Note: the PDK is modified. The flow below ran on ASAP7 with modified .lib files, in which the cells' delays, pin capacitances and power were randomly rescaled. The results are therefore not those of the original ASAP7. The other PDK files (.lef, .gds, wire RC) are unchanged.

`config.mk`:
```
export PLATFORM = asap7
export DESIGN_NAME = alu_seq_flat
export DESIGN_NICKNAME = d
export VERILOG_FILES = /design/src/rtl/alu_seq_if.sv /design/src/rtl/alu_seq.sv /design/src/flat_wrapper.sv
export SDC_FILE = /design/constraint.sdc
export NUM_CORES = 1
export LEC_CHECK = 0
export BUFFER_PORTS_ARGS = -buffer_cell BUFx2_ASAP7_75t_R
export CAP_MARGIN = 20
export CORE_UTILIZATION = 55
export CORNER = WC
export DETAILED_ROUTE_END_ITERATION = 7
export GPL_TIMING_DRIVEN = 0
export PLACE_DENSITY = 0.72
export SYNTH_ARGS = -nofsm -noshare
export SYNTH_HDL_FRONTEND = slang
export SYNTH_SLANG_ARGS = --single-unit
export WC_NLDM_LIB_FILES = /design/modified/asap7sc7p5t_AO_RVT_SS_nldm_211120.lib /design/modified/asap7sc7p5t_INVBUF_RVT_SS_nldm_220122.lib /design/modified/asap7sc7p5t_OA_RVT_SS_nldm_211120.lib /design/modified/asap7sc7p5t_SIMPLE_RVT_SS_nldm_211120.lib /design/modified/asap7sc7p5t_SEQ_RVT_SS_nldm_220123.lib
```
`constraint.sdc`:
```
# times in ps, capacitances in fF
create_clock -name clk -period 2830 [get_ports clk]
set_input_delay 141.5 -clock clk [delete_from_list [all_inputs] [get_ports clk]]
set_output_delay 141.5 -clock clk [all_outputs]
set_load 1 [all_outputs]
```
`src/rtl/alu_seq_if.sv`:
```
// Command, result and host preload bundle for alu_seq.
// The slave modport is the block's view; master is the driver's view.
interface alu_seq_if #(
   parameter int WIDTH  = 32,
   parameter int ADDR_W = 3
);
   logic              cmd_valid;
   logic              cmd_ready;
   logic [3:0]        cmd_op;
   logic [ADDR_W-1:0] cmd_ra;
   logic [ADDR_W-1:0] cmd_rb;
   logic [ADDR_W-1:0] cmd_rd;
   logic              cmd_wb;
   logic              res_valid;
   logic              res_ready;
   logic [WIDTH-1:0]  res_data;
   logic [4:0]        res_flags;
   logic              wr_en;
   logic [ADDR_W-1:0] wr_addr;
   logic [WIDTH-1:0]  wr_data;
   logic              busy;

   modport slave (
      input  cmd_valid, cmd_op, cmd_ra, cmd_rb, cmd_rd, cmd_wb,
      input  res_ready, wr_en, wr_addr, wr_data,
      output cmd_ready, res_valid, res_data, res_flags, busy
   );

   modport master (
      output cmd_valid, cmd_op, cmd_ra, cmd_rb, cmd_rd, cmd_wb,
      output res_ready, wr_en, wr_addr, wr_data,
      input  cmd_ready, res_valid, res_data, res_flags, busy
   );
endinterface

```
`src/rtl/alu_seq.sv`:
```
// Multi-cycle ALU over a small register file: fetch A, fetch B, execute,
// optional writeback, then hold the result until the consumer takes it.
module alu_seq #(
   parameter int WIDTH  = 32,
   parameter int ADDR_W = 3
) (
   input  logic      clk,
   input  logic      rst,
   alu_seq_if.slave  bus
);
   localparam int DEPTH = 2**ADDR_W;
   localparam int MSB   = WIDTH-1;

   localparam logic [2:0] S_IDLE    = 3'd0;
   localparam logic [2:0] S_FETCH_A = 3'd1;
   localparam logic [2:0] S_FETCH_B = 3'd2;
   localparam logic [2:0] S_EXEC    = 3'd3;
   localparam logic [2:0] S_WB      = 3'd4;
   localparam logic [2:0] S_RESP    = 3'd5;

   localparam logic [3:0] OP_ADD  = 4'd0;
   localparam logic [3:0] OP_ADC  = 4'd1;
   localparam logic [3:0] OP_SUB  = 4'd2;
   localparam logic [3:0] OP_AND  = 4'd3;
   localparam logic [3:0] OP_OR   = 4'd4;
   localparam logic [3:0] OP_XOR  = 4'd5;
   localparam logic [3:0] OP_SHL  = 4'd6;
   localparam logic [3:0] OP_SHR  = 4'd7;
   localparam logic [3:0] OP_PASS = 4'd8;

   logic [2:0]        r_state;
   logic [3:0]        r_op;
   logic [ADDR_W-1:0] r_ra, r_rb, r_rd;
   logic              r_wb;
   logic [WIDTH-1:0]  r_t1, r_t2;
   logic [WIDTH-1:0]  r_res;
   logic [4:0]        r_flags;
   logic              r_c;
   logic [WIDTH-1:0]  r_rf [DEPTH];

   logic [WIDTH:0]    w_sum;
   logic [WIDTH-1:0]  w_res;
   logic              w_c, w_v, w_err;
   logic [4:0]        w_flags;
   logic [WIDTH-1:0]  w_rd_a, w_rd_b;

   // Entry 0 is never written, but the guard keeps the zero-register explicit.
   assign w_rd_a = (r_ra == '0) ? '0 : r_rf[r_ra];
   assign w_rd_b = (r_rb == '0) ? '0 : r_rf[r_rb];

   always_comb begin
      w_sum = '0;
      w_res = '0;
      w_c   = 1'b0;
      w_v   = 1'b0;
      w_err = 1'b0;
      case (r_op)
         OP_ADD, OP_ADC: begin
            w_sum = {1'b0, r_t1} + {1'b0, r_t2}
                  + {{WIDTH{1'b0}}, (r_op == OP_ADC) & r_c};
            w_res = w_sum[WIDTH-1:0];
            w_c   = w_sum[WIDTH];
            w_v   = (r_t1[MSB] == r_t2[MSB]) && (w_res[MSB] != r_t1[MSB]);
         end
         OP_SUB: begin
            // Top bit of the widened difference is the unsigned borrow.
            w_sum = {1'b0, r_t1} - {1'b0, r_t2};
            w_res = w_sum[WIDTH-1:0];
            w_c   = w_sum[WIDTH];
            w_v   = (r_t1[MSB] != r_t2[MSB]) && (w_res[MSB] != r_t1[MSB]);
         end
         OP_AND:  w_res = r_t1 & r_t2;
         OP_OR:   w_res = r_t1 | r_t2;
         OP_XOR:  w_res = r_t1 ^ r_t2;
         OP_SHL: begin
            w_res = {r_t1[MSB-1:0], 1'b0};
            w_c   = r_t1[MSB];
         end
         OP_SHR: begin
            w_res = {1'b0, r_t1[MSB:1]};
            w_c   = r_t1[0];
         end
         OP_PASS: w_res = r_t1;
         default: w_err = 1'b1;
      endcase
      w_flags = w_err ? 5'b10000 : {1'b0, w_v, w_res[MSB], (w_res == '0), w_c};
      if (w_err) w_res = '0;
   end

   always_ff @(posedge clk or negedge rst) begin
      if (!rst) begin
         r_state <= S_IDLE;
         r_op    <= '0;
         r_ra    <= '0;
         r_rb    <= '0;
         r_rd    <= '0;
         r_wb    <= 1'b0;
         r_t1    <= '0;
         r_t2    <= '0;
         r_res   <= '0;
         r_flags <= '0;
         r_c     <= 1'b0;
         for (int i = 0; i < DEPTH; i++) r_rf[i] <= '0;
      end else begin
         case (r_state)
            S_IDLE: begin
               if (bus.wr_en && bus.wr_addr != '0) r_rf[bus.wr_addr] <= bus.wr_data;
               if (bus.cmd_valid) begin
                  r_op    <= bus.cmd_op;
                  r_ra    <= bus.cmd_ra;
                  r_rb    <= bus.cmd_rb;
                  r_rd    <= bus.cmd_rd;
                  r_wb    <= bus.cmd_wb;
                  r_state <= S_FETCH_A;
               end
            end
            S_FETCH_A: begin
               r_t1    <= w_rd_a;
               r_state <= S_FETCH_B;
            end
            S_FETCH_B: begin
               r_t2    <= w_rd_b;
               r_state <= S_EXEC;
            end
            S_EXEC: begin
               r_res   <= w_res;
               r_flags <= w_flags;
               r_c     <= w_flags[0];
               r_state <= S_WB;
            end
            S_WB: begin
               if (r_wb && !r_flags[4] && r_rd != '0) r_rf[r_rd] <= r_res;
               r_state <= S_RESP;
            end
            S_RESP: if (bus.res_ready) r_state <= S_IDLE;
            default: r_state <= S_IDLE;
         endcase
      end
   end

   assign bus.cmd_ready = (r_state == S_IDLE);
   assign bus.busy      = (r_state != S_IDLE);
   assign bus.res_valid = (r_state == S_RESP);
   assign bus.res_data  = r_res;
   assign bus.res_flags = r_flags;
endmodule

```
`src/flat_wrapper.sv`:
```
// flat-port wrapper written by rule: the top's interface ports become plain ports
module alu_seq_flat 
#(
   parameter int WIDTH  = 32,
   parameter int ADDR_W = 3
)
  (clk, rst, bus_cmd_valid, bus_cmd_op, bus_cmd_ra, bus_cmd_rb, bus_cmd_rd, bus_cmd_wb, bus_res_ready, bus_wr_en, bus_wr_addr, bus_wr_data, bus_cmd_ready, bus_res_valid, bus_res_data, bus_res_flags, bus_busy);
  alu_seq_if #(.WIDTH(WIDTH), .ADDR_W(ADDR_W)) bus_i ();
  input  logic clk;
  input  logic rst;
  input wire logic [$bits(bus_i.cmd_valid)-1:0] bus_cmd_valid;
  input wire logic [$bits(bus_i.cmd_op)-1:0] bus_cmd_op;
  input wire logic [$bits(bus_i.cmd_ra)-1:0] bus_cmd_ra;
  input wire logic [$bits(bus_i.cmd_rb)-1:0] bus_cmd_rb;
  input wire logic [$bits(bus_i.cmd_rd)-1:0] bus_cmd_rd;
  input wire logic [$bits(bus_i.cmd_wb)-1:0] bus_cmd_wb;
  input wire logic [$bits(bus_i.res_ready)-1:0] bus_res_ready;
  input wire logic [$bits(bus_i.wr_en)-1:0] bus_wr_en;
  input wire logic [$bits(bus_i.wr_addr)-1:0] bus_wr_addr;
  input wire logic [$bits(bus_i.wr_data)-1:0] bus_wr_data;
  output wire logic [$bits(bus_i.cmd_ready)-1:0] bus_cmd_ready;
  output wire logic [$bits(bus_i.res_valid)-1:0] bus_res_valid;
  output wire logic [$bits(bus_i.res_data)-1:0] bus_res_data;
  output wire logic [$bits(bus_i.res_flags)-1:0] bus_res_flags;
  output wire logic [$bits(bus_i.busy)-1:0] bus_busy;
  assign bus_i.cmd_valid = bus_cmd_valid;
  assign bus_i.cmd_op = bus_cmd_op;
  assign bus_i.cmd_ra = bus_cmd_ra;
  assign bus_i.cmd_rb = bus_cmd_rb;
  assign bus_i.cmd_rd = bus_cmd_rd;
  assign bus_i.cmd_wb = bus_cmd_wb;
  assign bus_i.res_ready = bus_res_ready;
  assign bus_i.wr_en = bus_wr_en;
  assign bus_i.wr_addr = bus_wr_addr;
  assign bus_i.wr_data = bus_wr_data;
  assign bus_cmd_ready = bus_i.cmd_ready;
  assign bus_res_valid = bus_i.res_valid;
  assign bus_res_data = bus_i.res_data;
  assign bus_res_flags = bus_i.res_flags;
  assign bus_busy = bus_i.busy;
  alu_seq #(.WIDTH(WIDTH), .ADDR_W(ADDR_W)) u_core (.clk(clk), .rst(rst), .bus(bus_i));
endmodule
```
`asap7_excerpts/config.mk`:
```
# From asap7/config.mk (excerpt)
# A value set with ?= is a default, which the design's own settings replace.
export DONT_USE_CELLS          = *x1p*_ASAP7* *xp*_ASAP7*
export DONT_USE_CELLS          += SDF* ICG*
export PLACE_DENSITY ?= 0.60
export MIN_ROUTING_LAYER       ?= M2
export MIN_CLK_ROUTING_LAYER   ?= M4
export MAX_ROUTING_LAYER       ?= M7
```
`asap7_excerpts/tech.lef`:
```
# From asap7/lef/asap7_tech_1x_201209.lef (excerpt)
LAYER M1
  TYPE ROUTING ;
  DIRECTION VERTICAL ;
  PITCH 0.036 ;
  WIDTH 0.018 ;
END M1
LAYER M2
  TYPE ROUTING ;
  DIRECTION HORIZONTAL ;
  WIDTH 0.018 ;
  PITCH 0.045 0.036 ;
END M2
LAYER M3
  TYPE ROUTING ;
  DIRECTION VERTICAL ;
  PITCH 0.036 ;
  WIDTH 0.018 ;
END M3
LAYER M4
  TYPE ROUTING ;
  DIRECTION HORIZONTAL ;
  PITCH 0.048 ;
  WIDTH 0.024 ;
END M4
LAYER M5
  TYPE ROUTING ;
  DIRECTION VERTICAL ;
  PITCH 0.048 ;
  WIDTH 0.024 ;
END M5
LAYER M6
  TYPE ROUTING ;
  DIRECTION HORIZONTAL ;
  PITCH 0.064 ;
  WIDTH 0.032 ;
END M6
LAYER M7
  TYPE ROUTING ;
  DIRECTION VERTICAL ;
  PITCH 0.064 ;
  WIDTH 0.032 ;
  TYPE ROUTING ;
  DIRECTION VERTICAL ;
END M7
# From asap7/lef/asap7sc7p5t_28_R_1x_220121a.lef (excerpt)
SITE asap7sc7p5t
  CLASS CORE ;
  SIZE 0.054 BY 0.270 ;
END asap7sc7p5t
```
`asap7_excerpts/setRC.tcl`:
```
# From asap7/setRC.tcl (excerpt)
# kohm/um and fF/um, for estimates until the routed wires are extracted.
set_layer_rc -layer M2 -resistance 4.62311E-02 -capacitance 1.84542E-01
set_layer_rc -layer M3 -resistance 3.63251E-02 -capacitance 1.53955E-01
set_layer_rc -layer M4 -resistance 2.03083E-02 -capacitance 1.89434E-01
set_layer_rc -layer M5 -resistance 1.93005E-02 -capacitance 1.71593E-01
set_layer_rc -layer M6 -resistance 1.18619E-02 -capacitance 1.76146E-01
set_layer_rc -layer M7 -resistance 1.25311E-02 -capacitance 1.47030E-01
set_wire_rc -signal -resistance 3.23151E-02 -capacitance 1.73323E-01
set_wire_rc -clock -resistance 5.13971E-02 -capacitance 1.44549E-01
```
`asap7_excerpts/modified/cells.lib`:
```
/* modified .lib (not the original values) */
/* Excerpt of the modified library that the flow read. It holds, for a selection of cell families,
   the type with the most instances after synthesis of the first run. It also covers part of the
   worst setup path after layout of the first run. Some of that path's arcs have their delay table,
   with only the index points near the path's slews and loads. Of an arc's conditions, only those
   that set its delay on the path are kept. Further tables are examples, with their first few index
   points only. All files have the units and conditions of the first. Other cells, attributes and
   tables are omitted. */
/* /design/modified/asap7sc7p5t_AO_RVT_SS_nldm_211120.lib (modified) */
library (asap7sc7p5t_AO_RVT_SS_nldm_211120) {
  delay_model : table_lookup;
  capacitive_load_unit (1,ff);
  leakage_power_unit : "1pW";
  time_unit : "1ps";
  voltage_unit : "1V";
  input_threshold_pct_fall : 50;
  input_threshold_pct_rise : 50;
  nom_voltage : 0.63;
  output_threshold_pct_fall : 50;
  output_threshold_pct_rise : 50;
  slew_lower_threshold_pct_fall : 10;
  slew_lower_threshold_pct_rise : 10;
  slew_upper_threshold_pct_fall : 90;
  slew_upper_threshold_pct_rise : 90;
  lu_table_template (delay_template_7x7_x1) {
    variable_1 : input_net_transition;
    variable_2 : total_output_net_capacitance;
  }
  cell (AO21x1_ASAP7_75t_R) {
    area : 0.08748;
    leakage_power () {
      value : 1691.3;
    }
    pin (Y) {
      direction : output;
      function : "(A1 * A2) + (B)";
    }
    pin (A1) {
      direction : input;
      capacitance : 0.411605;
    }
    pin (A2) {
      direction : input;
      capacitance : 0.422602;
    }
    pin (B) {
      direction : input;
      capacitance : 0.423313;
    }
  }
  cell (AO31x2_ASAP7_75t_R) {
    area : 0.23328;
    pin (Y) {
      direction : output;
      function : "(A1 * A2 * A3) + (B)";
      timing () {
        related_pin : "A3";
        timing_sense : positive_unate;
        timing_type : combinational;
        cell_rise (delay_template_7x7_x1) {
          index_1 ("40, 80, 160");
          index_2 ("1.44, 2.88");
          values ( \
            "56.0827, 64.7342", \
            "65.1401, 73.9968", \
            "78.6125, 87.8963" \
          );
        }
      }
    }
    pin (A1) {
      direction : input;
      capacitance : 0.81988;
    }
    pin (A2) {
      direction : input;
      capacitance : 0.761769;
    }
    pin (A3) {
      direction : input;
      capacitance : 0.754306;
    }
    pin (B) {
      direction : input;
      capacitance : 0.687376;
    }
  }
}
/* /design/modified/asap7sc7p5t_INVBUF_RVT_SS_nldm_220122.lib (modified) */
library (asap7sc7p5t_INVBUF_RVT_SS_nldm_211120) {
  lu_table_template (delay_template_7x7_x1) {
    variable_1 : input_net_transition;
    variable_2 : total_output_net_capacitance;
  }
  power_lut_template (power_template_7x7_x1) {
    variable_1 : input_transition_time;
    variable_2 : total_output_net_capacitance;
  }
  cell (BUFx2_ASAP7_75t_R) {
    area : 0.0729;
    leakage_power () {
      value : 1735.03;
    }
    pin (Y) {
      direction : output;
      function : "A";
      timing () {
        related_pin : "A";
        timing_sense : positive_unate;
        timing_type : combinational;
        cell_rise (delay_template_7x7_x1) {
          index_1 ("80, 160, 320");
          index_2 ("2.88, 5.76, 11.52");
          values ( \
            "77.458, 91.9699, 119.701", \
            "98.7261, 113.348, 141.247", \
            "127.827, 143.324, 170.854" \
          );
        }
      }
      internal_power () {
        related_pin : "A";
        rise_power (power_template_7x7_x1) {
          index_1 ("5, 10");
          index_2 ("1.44, 2.88, 5.76");
          values ( \
            "0.0944845, 0.098788, 0.102156", \
            "0.0931783, 0.0973376, 0.100741" \
          );
        }
      }
    }
    pin (A) {
      direction : input;
      capacitance : 0.531825;
    }
  }
  cell (INVx1_ASAP7_75t_R) {
    area : 0.04374;
    leakage_power () {
      value : 898.091;
    }
    pin (Y) {
      direction : output;
      function : "!A";
      timing () {
        related_pin : "A";
        timing_sense : negative_unate;
        timing_type : combinational;
        cell_rise (delay_template_7x7_x1) {
          index_1 ("80, 160");
          index_2 ("0.72, 1.44");
          values ( \
            "42.5005, 57.2424", \
            "55.6662, 76.099" \
          );
        }
      }
    }
    pin (A) {
      direction : input;
      capacitance : 0.567191;
    }
  }
}
/* /design/modified/asap7sc7p5t_OA_RVT_SS_nldm_211120.lib (modified) */
library (asap7sc7p5t_OA_RVT_SS_nldm_211120) {
  lu_table_template (delay_template_7x7_x1) {
    variable_1 : input_net_transition;
    variable_2 : total_output_net_capacitance;
  }
  power_lut_template (power_template_7x7_x1) {
    variable_1 : input_transition_time;
    variable_2 : total_output_net_capacitance;
  }
  cell (OA21x2_ASAP7_75t_R) {
    area : 0.10206;
    pin (Y) {
      direction : output;
      function : "(A1 * B) + (A2 * B)";
      timing () {
        related_pin : "B";
        timing_sense : positive_unate;
        timing_type : combinational;
        when : "(A1 * !A2)";
        cell_fall (delay_template_7x7_x1) {
          index_1 ("20, 40, 80");
          index_2 ("1.44, 2.88");
          values ( \
            "30.988, 35.5688", \
            "38.0647, 42.6889", \
            "48.4792, 53.3827" \
          );
        }
      }
    }
    pin (A1) {
      direction : input;
      capacitance : 0.518135;
    }
    pin (A2) {
      direction : input;
      capacitance : 0.548353;
    }
    pin (B) {
      direction : input;
      capacitance : 0.536924;
    }
  }
  cell (OAI22x1_ASAP7_75t_R) {
    area : 0.1458;
    leakage_power () {
      value : 1614.12;
    }
    pin (Y) {
      direction : output;
      function : "(!A1 * !A2) + (!B1 * !B2)";
      internal_power () {
        related_pin : "B2";
        when : "(!A1 * A2 * !B1)";
        rise_power (power_template_7x7_x1) {
          index_1 ("5, 10");
          index_2 ("0.72, 1.44");
          values ( \
            "0.219332, 0.220026", \
            "0.216657, 0.217012" \
          );
        }
      }
    }
    pin (A1) {
      direction : input;
      capacitance : 0.996237;
    }
    pin (A2) {
      direction : input;
      capacitance : 1.13604;
    }
    pin (B1) {
      direction : input;
      capacitance : 0.909176;
    }
    pin (B2) {
      direction : input;
      capacitance : 1.04885;
    }
  }
}
/* /design/modified/asap7sc7p5t_SIMPLE_RVT_SS_nldm_211120.lib (modified) */
library (asap7sc7p5t_SIMPLE_RVT_SS_nldm_211120) {
  lu_table_template (delay_template_7x7_x1) {
    variable_1 : input_net_transition;
    variable_2 : total_output_net_capacitance;
  }
  cell (AND2x2_ASAP7_75t_R) {
    area : 0.08748;
    leakage_power () {
      value : 2642.4;
    }
    pin (Y) {
      direction : output;
      function : "(A * B)";
    }
    pin (A) {
      direction : input;
      capacitance : 0.371422;
    }
    pin (B) {
      direction : input;
      capacitance : 0.407022;
    }
  }
  cell (AND5x1_ASAP7_75t_R) {
    area : 0.11664;
    pin (Y) {
      direction : output;
      function : "(A * B * C * D * E)";
      timing () {
        related_pin : "C";
        timing_sense : positive_unate;
        timing_type : combinational;
        cell_rise (delay_template_7x7_x1) {
          index_1 ("40, 80, 160, 320");
          index_2 ("5.76, 11.52, 23.04");
          values ( \
            "152.919, 212.591, 329.381", \
            "164.555, 224.23, 341.065", \
            "183.675, 244.175, 361.186", \
            "210.992, 271.776, 389.587" \
          );
        }
      }
    }
    pin (A) {
      direction : input;
      capacitance : 0.39925;
    }
    pin (B) {
      direction : input;
      capacitance : 0.359461;
    }
    pin (C) {
      direction : input;
      capacitance : 0.358362;
    }
    pin (D) {
      direction : input;
      capacitance : 0.358123;
    }
    pin (E) {
      direction : input;
      capacitance : 0.38968;
    }
  }
  cell (FAx1_ASAP7_75t_R) {
    area : 0.20412;
    pin (CON) {
      direction : output;
      function : "(!A * !B) + (!A * !CI) + (!B * !CI)";
      timing () {
        related_pin : "CI";
        timing_sense : negative_unate;
        timing_type : combinational;
        when : "(A * !B)";
        cell_fall (delay_template_7x7_x1) {
          index_1 ("40, 80, 160");
          index_2 ("1.44, 2.88, 5.76");
          values ( \
            "56.6226, 75.2735, 113.445", \
            "74.6815, 96.3035, 134.06", \
            "99.8729, 128.661, 174.97" \
          );
        }
      }
    }
    pin (SN) {
      direction : output;
      function : "(A * B * !CI) + (A * !B * CI) + (!A * B * CI) + (!A * !B * !CI)";
    }
    pin (A) {
      direction : input;
      capacitance : 1.34514;
    }
    pin (B) {
      direction : input;
      capacitance : 1.47182;
    }
    pin (CI) {
      direction : input;
      capacitance : 1.11688;
    }
  }
  cell (MAJx2_ASAP7_75t_R) {
    area : 0.13122;
    leakage_power () {
      value : 1748.92;
    }
    pin (Y) {
      direction : output;
      function : "(A * B) + (A * C) + (B * C)";
    }
    pin (A) {
      direction : input;
      capacitance : 0.444704;
    }
    pin (B) {
      direction : input;
      capacitance : 0.836984;
    }
    pin (C) {
      direction : input;
      capacitance : 0.706097;
    }
  }
  cell (NAND2x1_ASAP7_75t_R) {
    area : 0.08748;
    leakage_power () {
      value : 693.532;
    }
    pin (Y) {
      direction : output;
      function : "(!A) + (!B)";
      timing () {
        related_pin : "A";
        timing_sense : negative_unate;
        timing_type : combinational;
        cell_rise (delay_template_7x7_x1) {
          index_1 ("5, 10, 20");
          index_2 ("0.72, 1.44, 2.88");
          values ( \
            "17.2097, 22.6666, 33.3506", \
            "19.1, 24.6038, 35.3321", \
            "23.1673, 28.6377, 39.3664" \
          );
        }
      }
    }
    pin (A) {
      direction : input;
      capacitance : 0.82316;
    }
    pin (B) {
      direction : input;
      capacitance : 0.822755;
    }
  }
  cell (NOR2x1_ASAP7_75t_R) {
    area : 0.08748;
    leakage_power () {
      value : 1636.56;
    }
    pin (Y) {
      direction : output;
      function : "(!A * !B)";
      timing () {
        related_pin : "A";
        timing_sense : negative_unate;
        timing_type : combinational;
        cell_rise (delay_template_7x7_x1) {
          index_1 ("5, 10, 20");
          index_2 ("0.72, 1.44, 2.88");
          values ( \
            "20.4987, 27.3344, 40.8564", \
            "22.8979, 29.7843, 43.3619", \
            "27.0512, 33.989, 47.6493" \
          );
        }
      }
    }
    pin (A) {
      direction : input;
      capacitance : 0.949607;
    }
    pin (B) {
      direction : input;
      capacitance : 0.965211;
    }
  }
  cell (OR3x1_ASAP7_75t_R) {
    area : 0.08748;
    leakage_power () {
      value : 1261.83;
    }
    pin (Y) {
      direction : output;
      function : "(A) + (B) + (C)";
      timing () {
        related_pin : "C";
        timing_sense : positive_unate;
        timing_type : combinational;
        cell_fall (delay_template_7x7_x1) {
          index_1 ("20, 40, 80");
          index_2 ("0.72, 1.44");
          values ( \
            "62.4912, 69.9446", \
            "67.448, 74.8925", \
            "75.4132, 83.1488" \
          );
        }
      }
    }
    pin (A) {
      direction : input;
      capacitance : 0.395409;
    }
    pin (B) {
      direction : input;
      capacitance : 0.36785;
    }
    pin (C) {
      direction : input;
      capacitance : 0.368225;
    }
  }
  cell (TIEHIx1_ASAP7_75t_R) {
    area : 0.04374;
    leakage_power () {
      value : 0.710968;
    }
    pin (H) {
      direction : output;
      function : "1";
    }
  }
  cell (XNOR2x2_ASAP7_75t_R) {
    area : 0.16038;
    leakage_power () {
      value : 2656.77;
    }
    pin (Y) {
      direction : output;
      function : "(A * B) + (!A * !B)";
    }
    pin (A) {
      direction : input;
      capacitance : 0.820994;
    }
    pin (B) {
      direction : input;
      capacitance : 0.7815;
    }
  }
  cell (XOR2x2_ASAP7_75t_R) {
    area : 0.16038;
    pin (Y) {
      direction : output;
      function : "(A * !B) + (!A * B)";
      timing () {
        related_pin : "B";
        timing_sense : positive_unate;
        timing_type : combinational;
        when : "!A";
        cell_fall (delay_template_7x7_x1) {
          index_1 ("5, 10, 20");
          index_2 ("1.44, 2.88");
          values ( \
            "38.4654, 43.8014", \
            "39.7535, 45.0974", \
            "42.0401, 47.385" \
          );
        }
      }
    }
    pin (A) {
      direction : input;
      capacitance : 0.771002;
    }
    pin (B) {
      direction : input;
      capacitance : 0.820052;
    }
  }
}
/* /design/modified/asap7sc7p5t_SEQ_RVT_SS_nldm_220123.lib (modified) */
library (asap7sc7p5t_SEQ_RVT_SS_nldm_220123) {
  lu_table_template (delay_template_7x7) {
    variable_1 : input_net_transition;
    variable_2 : total_output_net_capacitance;
  }
  power_lut_template (passive_power_template_7x1) {
    variable_1 : input_transition_time;
  }
  cell (DFFASRHQNx1_ASAP7_75t_R) {
    area : 0.37908;
    leakage_power () {
      value : 5365.88;
    }
    pin (QN) {
      direction : output;
      function : "IQN";
      timing () {
        related_pin : "CLK";
        timing_sense : non_unate;
        timing_type : rising_edge;
        cell_rise (delay_template_7x7) {
          index_1 ("20, 40");
          index_2 ("2.88, 5.76");
          values ( \
            "150.829, 183.631", \
            "161, 193.814" \
          );
        }
      }
    }
    pin (CLK) {
      direction : input;
      capacitance : 0.390584;
      internal_power () {
        when : "(!D * !RESETN * !SETN * !QN)";
        rise_power (passive_power_template_7x1) {
          index_1 ("5, 10");
          values ( \
            "0.161324, 0.160129" \
          );
        }
      }
    }
    pin (D) {
      direction : input;
      capacitance : 0.47503;
    }
    pin (RESETN) {
      direction : input;
      capacitance : 0.633622;
    }
    pin (SETN) {
      direction : input;
      capacitance : 0.923769;
    }
    ff (IQN,IQNN) {
      clear : "!SETN";
      clocked_on : "CLK";
      next_state : "!D";
      preset : "!RESETN";
    }
  }
}
```
(results with the modified .lib)
* After elaboration in Yosys (flattened, before gate mapping)
Index checks and enable logic that the tools add are counted.
** Storage, ports and cells
- Bits of input ports :: 54
- Bits in registers :: 375
- Output and inout port bits :: 40
** Operators by class
- Bitwise operators :: 8
- Multiplexer cells :: 25
- Magnitude comparators :: 6
- Reductions and logical operators :: 22
- Eq/ne operators :: 21
- Add/sub/neg operators :: 3
** Operators with widths (number)
- $bwmux W256 :: 2
- $mux W256 :: 2
- $pmux W256 S2 :: 1
- $mux W32 :: 9
- $pmux W32 S8 :: 1
- $bmux W32 S3 :: 2
- $demux W32 S3 :: 2
- $add A32 B32 Y33 :: 1
- $add A33 B1 Y33 :: 1
- $sub A32 B32 Y33 :: 1
- $and A32 B32 Y32 :: 1
- $logic_not A32 Y1 :: 1
- $or A32 B32 Y32 :: 1
- $xor A32 B32 Y32 :: 1
- $pmux W3 S6 :: 1
- $eq A4 B3 Y1 const B :: 4
- $ge A4 B4 Y1 const B :: 4
- $not A3 Y4 :: 4
- $logic_not A3 Y1 :: 3
- $reduce_bool A3 Y1 :: 3
- $reduce_or A9 Y1 :: 1
- $eq A4 B2 Y1 const B :: 2
- $lt A4 B1 Y1 const B :: 2
- $logic_and A1 B1 Y1 :: 7
- other kinds (20) :: 28

* Logic depth before layout (Yosys ltp)
Gate-level depths: netlist of the first run.
- Word-level depth :: 8
- Mapped depth :: 16
- Mapped depth without buffers :: 16

* Least setup slack after synthesis of the first run
Ideal clock, no wire load.
- Path kind :: register to register
- Start :: register u_core.r_op[1]
- End :: register u_core.r_flags[1] (netlist: u_core.bus.res_flags[1])
- Period minus slack after synthesis :: 1370.0 ps
- Library setup time :: 53.5 ps
- Stages on the path, launching flop included :: 17
- Path slack :: 1460.0 ps
- Required time :: 2776.5 ps
- Arrival :: 1316.5 ps
- Cells stage by stage :: DFFASRHQNx1 > BUFx2 > AND5x1 > FAx1 > INVx1 > FAx1 > MAJx2 > MAJx2 > OR3x1 > OA21x2 > XOR2x2 > AOI221x1 > AND5x1 > AND5x1 > AND5x1 > AND5x1 > AO31x2
** On the way
- Longest elaborated chain between the ends :: 6
- Elaborated cells on any way between the ends :: 16
- Classes of those cells :: add/sub (1); eq/ne (8); mux (2); bitwise (1); reduce/logical (4)
** Ends and longest elaborated chain
- start, declared :: line alu_seq.sv:32 : logic [3:0] r_op;
- start signal, assigned :: line alu_seq.sv:109 : r_op <= bus.cmd_op;
- $eq A4 B1 Y1 :: line alu_seq.sv:57, alu_seq.sv:60
- $and A1 B1 Y1 :: line alu_seq.sv:60 : + {{WIDTH{1'b0}}, (r_op == OP_ADC) & r_c};
- $add A33 B1 Y33 :: line alu_seq.sv:60
- $pmux W32 S8 :: line alu_seq.sv:57 : case (r_op)
- $logic_not A32 Y1 :: line alu_seq.sv:86 : w_flags = w_err ? 5'b10000 : {1'b0, w_v, w_res[MSB], (w_res == '0), w_c};
- $mux W5 (*) :: line alu_seq.sv:86
- end signal, assigned :: line alu_seq.sv:127 : r_flags <= w_flags;
- end, declared :: line alu_seq.sv:37 : logic [4:0] r_flags;
Mark *: on every way between the ends. The rest lies on a longest branch, timed or not.
A chain may end at the register's enable or synchronous reset.

* Worst setup path after layout of the first run
Same ends and word-level chain as after synthesis.

* The excerpt's cells in the synthesized netlist of the first run
** Cells by type
- BUFx2 :: number 416, total area 30.326 µm²
- DFFASRHQNx1 :: number 341, total area 129.266 µm²
- OAI22x1 :: number 228, total area 33.242 µm²
- NAND2x1 :: number 214, total area 18.721 µm²
- INVx1 :: number 212, total area 9.273 µm²
- OA21x2 :: number 209, total area 21.331 µm²
- AO21x1 :: number 203, total area 17.758 µm²
- AND2x2 :: number 118, total area 10.323 µm²
- NOR2x1 :: number 109, total area 9.535 µm²
- OR3x1 :: number 105, total area 9.185 µm²
- XNOR2x2 :: number 71, total area 11.387 µm²
- MAJx2 :: number 38, total area 4.986 µm²
- XOR2x2 :: number 20, total area 3.208 µm²
- AND5x1 :: number 8, total area 0.933 µm²
- FAx1 :: number 3, total area 0.612 µm²
- AO31x2 :: number 2, total area 0.467 µm²
- TIEHIx1 :: number 1, total area 0.044 µm²
- types not in the excerpt (34) :: number 788, total area 100.092 µm²
- all cells :: number 3086, total area 410.689 µm²

* Cell delays on the worst setup path of the routed design of the first run
Loads are pin plus wire capacitance. Wire resistance can move a delay away from a plain table lookup.
** Launch
- Path kind :: register to register
- Clock arrival at the launching flip-flop :: 209.7 ps
** Arcs
- DFFASRHQNx1 :: arc CLK -> QN, edge in and out rise -> rise, wire delay to the input 0.0 ps, input slew 39.4 ps, output load 4.55 fF, arc delay 179.4 ps, arrival at the output 389.2 ps
- BUFx2 :: arc A -> Y, edge in and out rise -> rise, wire delay to the input 0.4 ps, input slew 129.0 ps, output load 6.36 fF, arc delay 107.5 ps, arrival at the output 497.1 ps
- AND5x1 :: arc C -> Y, edge in and out rise -> rise, wire delay to the input 1.0 ps, input slew 80.8 ps, output load 1.19 fF, arc delay 117.3 ps, arrival at the output 615.5 ps
- FAx1 :: arc CI -> CON, edge in and out rise -> fall, wire delay to the input 0.1 ps, input slew 51.3 ps, output load 1.78 fF, arc delay 66.3 ps, arrival at the output 681.8 ps
- INVx1 :: arc A -> Y, edge in and out fall -> rise, wire delay to the input 0.2 ps, input slew 101.5 ps, output load 1.21 fF, arc delay 57.0 ps, arrival at the output 739.0 ps
- FAx1 :: arc CI -> CON, edge in and out rise -> fall, wire delay to the input 0.1 ps, input slew 69.5 ps, output load 2.00 fF, arc delay 78.1 ps, arrival at the output 817.2 ps
- MAJx2 :: arc C -> Y, edge in and out fall -> fall, wire delay to the input 0.2 ps, input slew 117.3 ps, output load 1.23 fF, arc delay 95.6 ps, arrival at the output 912.9 ps
- MAJx2 :: arc C -> Y, edge in and out fall -> fall, wire delay to the input 0.2 ps, input slew 30.3 ps, output load 3.21 fF, arc delay 80.9 ps, arrival at the output 994.0 ps
- OR3x1 :: arc C -> Y, edge in and out fall -> fall, wire delay to the input 0.2 ps, input slew 43.7 ps, output load 0.65 fF, arc delay 67.5 ps, arrival at the output 1061.8 ps
- OA21x2 :: arc B -> Y, edge in and out fall -> fall, wire delay to the input 0.1 ps, input slew 24.3 ps, output load 0.84 fF, arc delay 30.6 ps, arrival at the output 1092.4 ps
- XOR2x2 :: arc B -> Y, edge in and out fall -> fall, wire delay to the input 0.1 ps, input slew 15.0 ps, output load 0.99 fF, arc delay 39.2 ps, arrival at the output 1131.7 ps
- AOI221x1 :: arc B1 -> Y, edge in and out fall -> rise, wire delay to the input 0.1 ps, input slew 15.8 ps, output load 2.40 fF, arc delay 56.7 ps, arrival at the output 1188.5 ps
- AND5x1 :: arc A -> Y, edge in and out rise -> rise, wire delay to the input 0.6 ps, input slew 108.5 ps, output load 1.48 fF, arc delay 126.1 ps, arrival at the output 1315.2 ps
- AND5x1 :: arc E -> Y, edge in and out rise -> rise, wire delay to the input 0.3 ps, input slew 58.5 ps, output load 1.07 fF, arc delay 110.3 ps, arrival at the output 1425.9 ps
- AND5x1 :: arc D -> Y, edge in and out rise -> rise, wire delay to the input 0.2 ps, input slew 48.6 ps, output load 1.33 fF, arc delay 111.0 ps, arrival at the output 1537.0 ps
- AND5x1 :: arc C -> Y, edge in and out rise -> rise, wire delay to the input 0.2 ps, input slew 52.4 ps, output load 1.41 fF, arc delay 111.4 ps, arrival at the output 1648.7 ps
- AO31x2 :: arc A3 -> Y, edge in and out rise -> rise, wire delay to the input 0.3 ps, input slew 54.4 ps, output load 0.65 fF, arc delay 54.6 ps, arrival at the output 1703.5 ps
** End of the path
- Arrival :: 1703.5 ps
- Required time :: 2988.2 ps
- Path slack :: 1284.6 ps

(results with the modified .lib)
==> metrics.txt, run 1 <==
cell accounting for the most synthesized area DFFASRHQNx1; max-cap violations 0; Worst R2R End u_core.bus.res_flags[1]$_DFFE_PN0P_; Post-synth ARST share 100%; R2R cell count 16; Achievable Freq ~0.65 GHz; grt M2 use 38.0%; Hold EP u_core.r_rf[160]$_DFFE_PN0P_; predominant post-synthesis flop cell DFFASRHQNx1; unique cell type count in the Yosys netlist 51; post-DP HPWL ~9400 um; routing usage on M4 between 3 and 4%; WP data required 2988 ps; Hold Path Cell Cnt 3; Sequential Power Share about a fifth; CTS Buf Count 19; first-pass GRT wire length 17300 um; Die H slightly below 30 um; Register Area about 130 um^2; Core Area about 740 um^2; Leakage around 4200 nW; Area contributors post-synth DFFASRHQNx1 (31%), OAI22x1 (8.1%), BUFx2 (7.4%), AOI22x1 (5.7%), OA21x2 (5.2%); reg-to-reg slack, setup roughly 1300 ps; Inst Count DP approximately 3800; CTS tree built; Setup CP Type register to register; Routed WL per cell about 3.1 um; CTS Sinks roughly 340; Sw Share 48.6%; M3 Track Usage GR around 33%; Area Overhead vs Synth 9.88%; Row Count 100; setup TNS 0 ps; Nets 3613; Fillers approximately 4000; Post-Syn Instances 3086; Synth warnings 1; Data arrival, critical path around 1700 ps; crit path time final ~1500 ps; pre-CTS WS roughly 1300 ps; total number of vias about 34000; share of cells above drive strength 1 a little under two fifths; postcts setup bufs 0; footprint of the multi-input gates 239 um^2; post-layout util between 60% and 70%; hold_ws roughly 5.8 ps; H-tree depth 1; Placement Cell Area 443 um^2; clock-pin slew on the worst setup and hold paths ~42 ps; Worst setup EP type register; final worst path period share a little over half; routability cong. 0.675; Max IR drop VDD about 0.00092 V; Final ANT Viol Nets 0; largest net degree at the start of global routing 53; most crowded layer after global routing M2; register bit total from synthesis about 340; final hold violations 0; clock insertion delay at the later pin of the skew report about 210 ps; RSZ-0062 raised after global routing false; root buffer cell BUFx8; All-Layer GR Usage between 15 and 20%; Slew HR 16.7%; Hold WC Path Type primary input to register; total power about 960 uW; mapped cell area roughly 400 um^2; hold_buf cts 9; setup ws final roughly 1300 ps; sw power around 470 uW; Congestion Overflow GR 0; DRC 0; actual slew at the worst max-slew pin 267 ps; Seq/Total Area, Yosys between 30% and 40%; worst-path fanout max 10; Final Non-Filler Cells 3819; cts repair resizes 0; vias in the first global route 29100; PwrDens ~2100 nW/um^2; Initial DRC Count 1043; Internal between 400 and 500 uW; final count of pins violating max slew 0; die width approximately 29 um; outcome finished, final reports clean; final WL around 12000 um; Synth top area share a little under a third; Clock Skew a little over 20 ps; Buffers on Ports 93; I/O pin count 94; Initial Utilization around 56%; critical path launch point type register; Post-Syn Area per Cell roughly 0.13 um^2; Via density 8.86; Final Instance Area between 400 and 500 um^2; clock group share of total power about 7.1%; area of the die around 860 um^2; Comb pwr share just over 70%; DR pass1 iterations 4; clock buffer depth 3; diodes inserted 0; Hold Path Origin bus_wr_data[0]; final setup violation count 0; r2r startpoint u_core.r_op[1]$_DFFE_PN0P_
-- metal layers --
layer,wire length [um],share of wire [%]
M2,3780,32
M3,5870,49
M4,1940,16
M5,304,2.6
M6,1,0.0084
M7,2,0.017
-- critical path, stage by stage, from the launching register on --
cell and delay [ps]:
DFFASRHQNx1 179, BUFx2 107, AND5x1 117, FAx1 66, INVx1 57, FAx1 78, MAJx2 96, MAJx2 81
OR3x1 67, OA21x2 31, XOR2x2 39, AOI221x1 57, AND5x1 126, AND5x1 110, AND5x1 111, AND5x1 111
AO31x2 55
-- flip-flops by register name, summed over array words and instances, names as in the netlist --
| name | flops |
|---|---|
| u_core.r_rf | 224 |
| u_core.r_t1 | 32 |
| u_core.r_t2 | 32 |
| u_core.bus.res_data | 31 |
| u_core.bus.res_flags | 5 |
| u_core.r_op | 4 |
| u_core.r_ra | 3 |
| u_core.r_rb | 3 |
| u_core.r_rd | 3 |
| u_core.r_state | 3 |
| u_core.r_wb | 1 |
-- cells by family (layout without fill, tap and decap cells) --
kind of cell	Yosys count	count (layout)	synth area share, %
AOI/OAI and AO/OA	1246	1246	37.4
and+or+nand+nor	712	712	15.7
buffers and inverters	652	794	10.3
DFF	341	341	31.5
xor gates and xnor gates	93	93	3.64
adders and majority gates	41	41	1.36
other	1	341	0.0107
-- synthesized netlist by cell type, drive strengths merged (109+ instances only) --
master       n
BUF        437
DFFASRHQN  341
OAI22      228
NAND2      216
INV        215
OA21       209
AO21       203
OA211      172
AOI22      160
AO22       145
AND2       119
NOR2       109
-- power by group through the flow --
stage / registers (mW) / logic, mW / clock network [mW]
after floorplan: 0.192 / 0.564 / 0
after global placement: 0.201 / 0.672 / 0
after detailed placement: 0.201 / 0.682 / 0
after CTS: 0.199 / 0.685 / 0.0680
after global routing: 0.203 / 0.721 / 0.0713
final: 0.200 / 0.696 / 0.0681
-- how the worst max path moves through the flow --
stage                               startpoint                             endpoint  cells after the start
floorplan           u_core.r_op[1]$_DFFE_PN0P_  u_core.bus.res_flags[1]$_DFFE_PN0P_                     16
global placement                           rst           u_core.r_op[2]$_DFFE_PN0P_                      1
detailed placement  u_core.r_op[1]$_DFFE_PN0P_  u_core.bus.res_flags[1]$_DFFE_PN0P_                     16
CTS                 u_core.r_op[1]$_DFFE_PN0P_  u_core.bus.res_flags[1]$_DFFE_PN0P_                     16
global route        u_core.r_op[1]$_DFFE_PN0P_  u_core.bus.res_flags[1]$_DFFE_PN0P_                     16
finish              u_core.r_op[1]$_DFFE_PN0P_  u_core.bus.res_flags[1]$_DFFE_PN0P_                     16
-- cells in the final DEF (no fill, tap or decap), types with 21 or more instances in the layout --
cell and instances:
OA211x2 172, INVx1 212, AOI22x1 160, OR4x1 21, DFFASRHQNx1 341, AND3x1 41
OAI21x1 33, XNOR2x2 71, AO22x1 145, NAND2x1 214, OA21x2 209, OR3x1 105
TIEHIx1 341, MAJx2 38, NOR2x1 109, AND2x2 118, OA222x2 23, BUFx2 518
OAI22x1 228, AO21x1 203, OR2x2 53
-- cell type report --
| class | count | area share [%] |
|---|---|---|
| inverters | 215 | 2.10 |
| clock buffers | 25 | 1.51 |
| repair buffers | 109 | 2.30 |
| tie cells | 341 | 3.31 |
| clock inverters | 8 | 0.271 |
| plain buffers | 437 | 7.31 |
| flip-flops and latches | 341 | 28.6 |
| multi-input cells | 2092 | 52.9 |
| well taps | 251 | 1.62 |
No activity file was read; power rests on OpenSTA's default activity.
==> run 2: changes to the inputs <==
Settings changed: PLACE_DENSITY 0.72 to 0.75.
Clock period 2830 ps to 1260 ps, I/O delays scaled along.
(results with the modified .lib)
==> run 2 against run 1 <==
The flow now finishes with violations (setup timing). Power is 120% higher. Register-to-register slack got worse by 1400 ps. Core utilization up 1.1 points. Sequential power grew 120%. Count of clock-buffer cells in the layout increased by 1. Clock skew grew 3.7 ps. Sequential share of layout area is 0.48 points lower. Non-clock buffer count up 103. Cell count is 2.7% higher. Worst hold slack gained 4.6 ps. Combinational power increased by 130%. Cell area rose by 1.7%. Critical path type unchanged. Critical endpoint unchanged. Highest routed layer is now M6.
==> metrics.txt, run 2 (same netlist as run 1, synthesis figures left out) <==
cell mode on critical path AND5x1 (unchanged); M3 WL 6020 um (was 5870 um); setup ws final -144 ps (was 1285 ps); total number of vias 34200 (was 33800); final count of pins violating max slew 0 (unchanged); post-DP HPWL 9330 um (was 9450 um); Slew HR 15.9% (was 16.7%); Row Count 100 (unchanged); Clock Skew 24.1 ps (was 20.3 ps); largest net degree at the start of global routing 56 (was 53); Reg with most FFs u_core.r_rf (unchanged); RSZ-0062 raised after global routing true (was false); Final ANT Viol Nets 0 (unchanged); vias in the first global route 30000 (was 29100); WL M4 1990 um (was 1940 um); Initial Utilization 55.8% (unchanged); clock insertion delay at the later pin of the skew report 208 ps (was 211 ps); Congestion Overflow GR 0 (unchanged); Hold WC Path Type primary input to register (unchanged); H-tree depth 1 (unchanged); DR pass1 iterations 6 (was 4); CTS tree built (unchanged); I/O pin count 94 (unchanged); Final Instance Area 459 um^2 (was 451 um^2); WP data required 1422 ps (was 2988 ps); clock-pin slew on the worst setup and hold paths 39 ps (was 42 ps); clock buffer depth 3 (unchanged); final WL 11900 um (about the same); Placement Cell Area 443 um^2 (about the same); Via density 8.72 (was 8.86); pre-CTS WS -249 ps (was 1304 ps); Largest delay share family, worst path simple AND/OR/NAND/NOR gates (unchanged); most common cell after layout, fill and taps aside BUFx2 (unchanged); r2r startpoint u_core.bus.res_flags[0]$_DFFE_PN0P_ (was u_core.r_op[1]$_DFFE_PN0P_); CTS Buf Count 19 (unchanged); CP bufs+invs 2 (unchanged); Buffers on Ports 93 (unchanged); area of the die 860 um^2 (unchanged); critical path launch point type register (unchanged); crit path time final 1404 ps (was 1545 ps); Max IR drop VDD 0.00178 V (was 0.000924 V); CTS Sinks 341 (unchanged); routability cong. 0.668 (was 0.675); Achievable Freq 0.712 GHz (was 0.647 GHz); max incr delay on CP 142 ps (was 179 ps); diodes inserted 0 (unchanged); DRC 0 (unchanged); PwrDens 4720 nW/um^2 (was 2140 nW/um^2); root buffer cell BUFx8 (unchanged); Setup CP Type register to register (unchanged); Data arrival, critical path 1566 ps (was 1704 ps); failing checks setup timing; biggest regs u_core.r_rf x224, u_core.r_t1 x32, u_core.r_t2 x32 (unchanged); die width 29.3 um (unchanged); wl on M2 3630 um (was 3780 um); Hold Path Origin bus_cmd_ra[2] (was bus_wr_data[0]); final setup violation count 1 (was 0); final hold violations 0 (unchanged); final worst path period share 111% (was 54.6%); Routed WL per cell 3.03 um (was 3.12 um); Area Overhead vs Synth 11.8% (was 9.88%); share of cells above drive strength 1 39.0% (was 37.2%); worst path cell trace INVx2 -> AND5x2 -> FAx1 -> INVx1 -> FAx1 -> MAJx2 -> MAJx2 -> OR3x1 -> OA21x2 -> XOR2x2 -> AOI221x1 -> AND5x1 -> AND5x1 -> AND5x1 -> AND5x1 -> AO31x2 (was BUFx2 -> AND5x1 -> FAx1 -> INVx1 -> FAx1 -> MAJx2 -> MAJx2 -> OR3x1 -> OA21x2 -> XOR2x2 -> AOI221x1 -> AND5x1 -> AND5x1 -> AND5x1 -> AND5x1 -> AO31x2); Worst setup EP type register (unchanged); Crit-path slowest cell DFFASRHQNx1 (unchanged); Initial DRC Count 838 (was 1043); most frequent cells in the layout BUFx2 (620), DFFASRHQNx1 (341), TIEHIx1 (341), OAI22x1 (228), NAND2x1 (214) (was BUFx2 (518), DFFASRHQNx1 (341), TIEHIx1 (341), OAI22x1 (228), NAND2x1 (214)); max-cap violations 0 (unchanged); actual slew at the worst max-slew pin 269 ps (was 267 ps); outcome finished with violations (was finished, final reports clean); Core Area 736 um^2 (unchanged); worst setup path startpoint u_core.bus.res_flags[0]$_DFFE_PN0P_ (was u_core.r_op[1]$_DFFE_PN0P_); All-Layer GR Usage 16.0% (about the same); max reg flops 224 (unchanged); Die H 29.3 um (unchanged); worst-path fanout max 4 (was 10); Leakage 4330 nW (was 4230 nW); Nets 3716 (was 3613); first-pass GRT wire length 17400 um (was 17300 um)
-- run 2: timing repair --
action,4_1_cts,5_1_grt
pin swaps,3,0
setup endpoints to repair,4,1
hold buffers,99,2
setup buffers,11,0
hold endpoints to repair,363,2
-- run 2: layout make-up --
cell class                 instances  area (um^2)
timing repair buffer             212         18.0
buffer                           437         33.1
multi-input combinational       2092          239
sequential                       341          129
clock inverter                     7        0.875
fill                            3891          277
tie                              341         14.9
tap                              251         7.32
clock buffer                      26         7.04
inverter                         215         9.48
-- run 2: tightest hold or removal path, delay by kind of cell --
kind / cells / cell delay, ps
buffers and inverters: 3 / 133
AOI/OAI and AO/OA: 1 / 59
-- run 2: final timing paths --
kind	to	slack, ps	cells after the start
max in group asynchronous	u_core.r_t2[14]$_DFFE_PN0P_	916	8
hold reg to reg	u_core.r_rf[24]$_DFFE_PN0P_	117	1
min in group asynchronous	u_core.r_rf[28]$_DFFE_PN0P_	40	6
hold / removal	u_core.r_ra[2]$_DFFE_PN0P_	10	4
setup reg to reg	u_core.bus.res_flags[1]$_DFFE_PN0P_	-144	16
setup / recovery	u_core.bus.res_flags[1]$_DFFE_PN0P_	-144	16
-- run 2: power breakdown --
group	internal, mW	total (mW)	leakage (nW)	switching, mW
registers	0.332	0.445	1090	0.111
clock network	0.0659	0.153	155	0.0869
logic	0.711	1.57	3080	0.857
total	1.11	2.17	4330	1.05
-- run 2: stage by stage --
stage               power, mW  hold WS, ps  instances  setup TNS (ps)  util (%)
CTS                      2.14         1.53       3920            -138      62.3
finish                   2.17         10.4       3922            -144      62.3
floorplan                1.69         21.5       3426           -82.5         -
global placement         1.95          106       3770         -104235      59.7
global route             2.24         7.83       3922            -169      62.3
detailed placement       1.98         75.0       3777            -313      60.1
-- run 2: layer usage --
layer,part of all wire (%),vias to the layer above,GRT usage (%)
M4,17,255,4.09
M2,31,18900,37.0
M3,51,3199,34.4
M7,0,-,0
M5,2.1,12,2.23
M6,0.059,0,0
M1,-,11800,-
==> run 3: changes to the inputs <==
Settings changed: CTS_BUF_LIST set to BUFx4_ASAP7_75t_R BUFx8_ASAP7_75t_R BUFx16f_ASAP7_75t_R, REMOVE_ABC_BUFFERS set to 1.
(results with the modified .lib)
==> run 3 against run 2 <==
The run still ends with setup timing unresolved. Combinational power shrank 5%. Clock skew fell by 3.1 ps. Power fell by 1.3%. Maximum frequency up 2.0%. Sequential power rose by 12%. Flip-flop and latch count unchanged. Critical path depth fell by 3. First-iteration DRC count grew 7.3%. Largest power group unchanged.
==> metrics.txt, run 3 (same netlist as run 1, synthesis figures left out) <==
outcome finished with violations (unchanged); failing checks setup timing (unchanged); Reg with most FFs u_core.r_rf (unchanged); CTS Sinks 341 (unchanged); Hold WC Path Type primary input to register (unchanged); Slew HR 6.56% (was 15.9%); first-pass GRT wire length 17300 um (was 17400 um); total number of vias 34300 (was 34200); All-Layer GR Usage 15.8% (was 16.0%); WP data required 1421 ps (was 1422 ps); Comb pwr share 69.6% (was 72.4%); share of cells above drive strength 1 38.1% (was 39.0%); largest net degree at the start of global routing 53 (was 56); Sequential Power Share 23.3% (was 20.5%); vias in the first global route 29900 (was 30000); Leakage 4650 nW (was 4330 nW); max-cap violations 0 (unchanged); Fillers 3575 (was 3891); actual slew at the worst max-slew pin 299 ps (was 269 ps); clock group share of total power 7.1% (about the same); critical path launch point type register (unchanged); Initial Utilization 55.8% (unchanged); post-DP HPWL 8920 um (was 9330 um); root buffer cell BUFx8 (unchanged); I/O pin count 94 (unchanged); footprint of the multi-input gates 239 um^2 (about the same); final hold violations 0 (unchanged); Buffers on Ports 93 (unchanged); Final ANT Viol Nets 0 (unchanged); Achievable Freq 0.726 GHz (was 0.712 GHz); Routed WL per cell 3.06 um (was 3.03 um); Clock Skew 21.0 ps (was 24.1 ps); final setup violation count 1 (unchanged); Core Area 736 um^2 (unchanged); DRC 0 (unchanged); Data arrival, critical path 1538 ps (was 1566 ps); Congestion Overflow GR 0 (unchanged); Worst setup EP type register (unchanged); Die H 29.3 um (unchanged); Final Non-Filler Cells 3840 (was 3922); RSZ-0062 raised after global routing true (unchanged); Row Count 100 (unchanged); sw power 1.03 mW (was 1.05 mW); max reg flops 224 (unchanged); reg-to-reg slack, setup -117 ps (was -144 ps); Internal 1.10 mW (was 1.11 mW); routability cong. 0.617 (was 0.668); final count of pins violating max slew 0 (unchanged); H-tree depth 1 (unchanged); Nets 3633 (was 3716); clock buffer depth 3 (unchanged); setup ws final -117 ps (was -144 ps); clock-pin slew on the worst setup and hold paths 34 ps (was 39 ps); Inst Count DP 3637 (was 3777); crit path time final 1377 ps (was 1404 ps); area of the die 860 um^2 (unchanged); worst-path fanout max 16 (was 4); Max IR drop VDD 0.00192 V (was 0.00178 V); most frequent cells in the layout DFFASRHQNx1 (341), TIEHIx1 (341), BUFx2 (264), OAI22x1 (228), NAND2x1 (214) (was BUFx2 (620), DFFASRHQNx1 (341), TIEHIx1 (341), OAI22x1 (228), NAND2x1 (214)); total power 2.14 mW (was 2.17 mW); final worst path period share 109% (was 111%); Area Overhead vs Synth 12.7% (was 11.8%); DR pass1 iterations 4 (was 6); PwrDens 4620 nW/um^2 (was 4720 nW/um^2); diodes inserted 0 (unchanged); Via density 8.94 (was 8.72); clock insertion delay at the later pin of the skew report 211 ps (was 208 ps); die width 29.3 um (unchanged); final WL 11700 um (was 11900 um); Register Area 129 um^2 (unchanged); WL M4 1940 um (was 1990 um); Initial DRC Count 899 (was 838); CTS Buf Count 20 (was 19); Sw Share 48.3% (was 48.6%); M3 WL 6000 um (was 6020 um); CTS tree built (unchanged); wl on M2 3400 um (was 3630 um); Setup CP Type register to register (unchanged); biggest regs u_core.r_rf x224, u_core.r_t1 x32, u_core.r_t2 x32 (unchanged)
[run 3: metrics by stage]
step	TNS, ps	cell area, um^2	setup WS [ps]	hold WS (ps)	util [%]
after floorplan	-286299	393	-1847	21.5	-
after global placement	-583121	407	-3126	106	55.2
after detailed placement	-2098	443	-316	77.1	60.1
after CTS	-113	463	-113	12.0	62.8
after global routing	-142	463	-142	11.5	62.8
final	-117	463	-117	17.6	62.8
[run 3: timing repair]
| item | in CTS | in global routing |
|---|---|---|
| pin swaps | 5 | 3 |
| setup buffers | 16 | 2 |
| endpoints found under the setup margin | 28 | 11 |
| endpoints found under the hold margin | 450 | 0 |
| hold buffers | 155 | 0 |
[run 3: final cells by class]
class | count | area share (%)
sequential | 341 | 27.9
timing repair buffer | 565 | 11.8
clock buffer | 25 | 1.45
clock inverter | 10 | 0.202
inverter | 215 | 2.15
multi-input combinational | 2092 | 51.7
tie | 341 | 3.22
tap | 251 | 1.58
[run 3: worst max-delay path, stage by stage (launching register included)]
cell and delay, ps:
DFFASRHQNx1 148, BUFx2 103, INVx1 84, OR3x1 94, BUFx4f 86, AND2x4 97, AO21x1 65, OA211x2 49
AND5x1 103, AND5x1 110, AND5x1 114, AND5x1 108, AND5x1 104, AO31x2 54
[run 3: final timing paths]
kind	from	cells after the start	end
max	u_core.r_op[1]$_DFFE_PN0P_	13	u_core.bus.res_flags[1]$_DFFE_PN0P_
min	bus_cmd_valid	5	u_core.r_state[0]$_DFFE_PN0P_
max reg2reg	u_core.r_op[1]$_DFFE_PN0P_	13	u_core.bus.res_flags[1]$_DFFE_PN0P_
min reg2reg	u_core.r_rf[11]$_DFFE_PN0P_	1	u_core.r_rf[11]$_DFFE_PN0P_
max in group asynchronous	rst	9	u_core.r_rd[1]$_DFFE_PN0P_
min in group asynchronous	rst	6	u_core.r_rf[154]$_DFFE_PN0P_
[run 3: power groups by stage]
stage	logic, mW	clock network [mW]	registers, mW
2_1_floorplan	1.18	0	0.523
3_3_place_gp	1.37	0	0.562
3_5_place_dp	1.43	0	0.506
4_1_cts	1.46	0.150	0.494
5_1_grt	1.54	0.157	0.506
6_report	1.49	0.151	0.499
[run 3: per-layer routing]
| layer | part of all wire [%] | global-route usage, % | up-vias |
|---|---|---|---|
| M7 | 0 | 0 | - |
| M6 | 0.085 | 0 | 0 |
| M5 | 3.2 | 3.24 | 10 |
| M4 | 17 | 4.74 | 387 |
| M3 | 51 | 33.8 | 3399 |
| M2 | 29 | 35.1 | 18900 |
| M1 | - | - | 11700 |
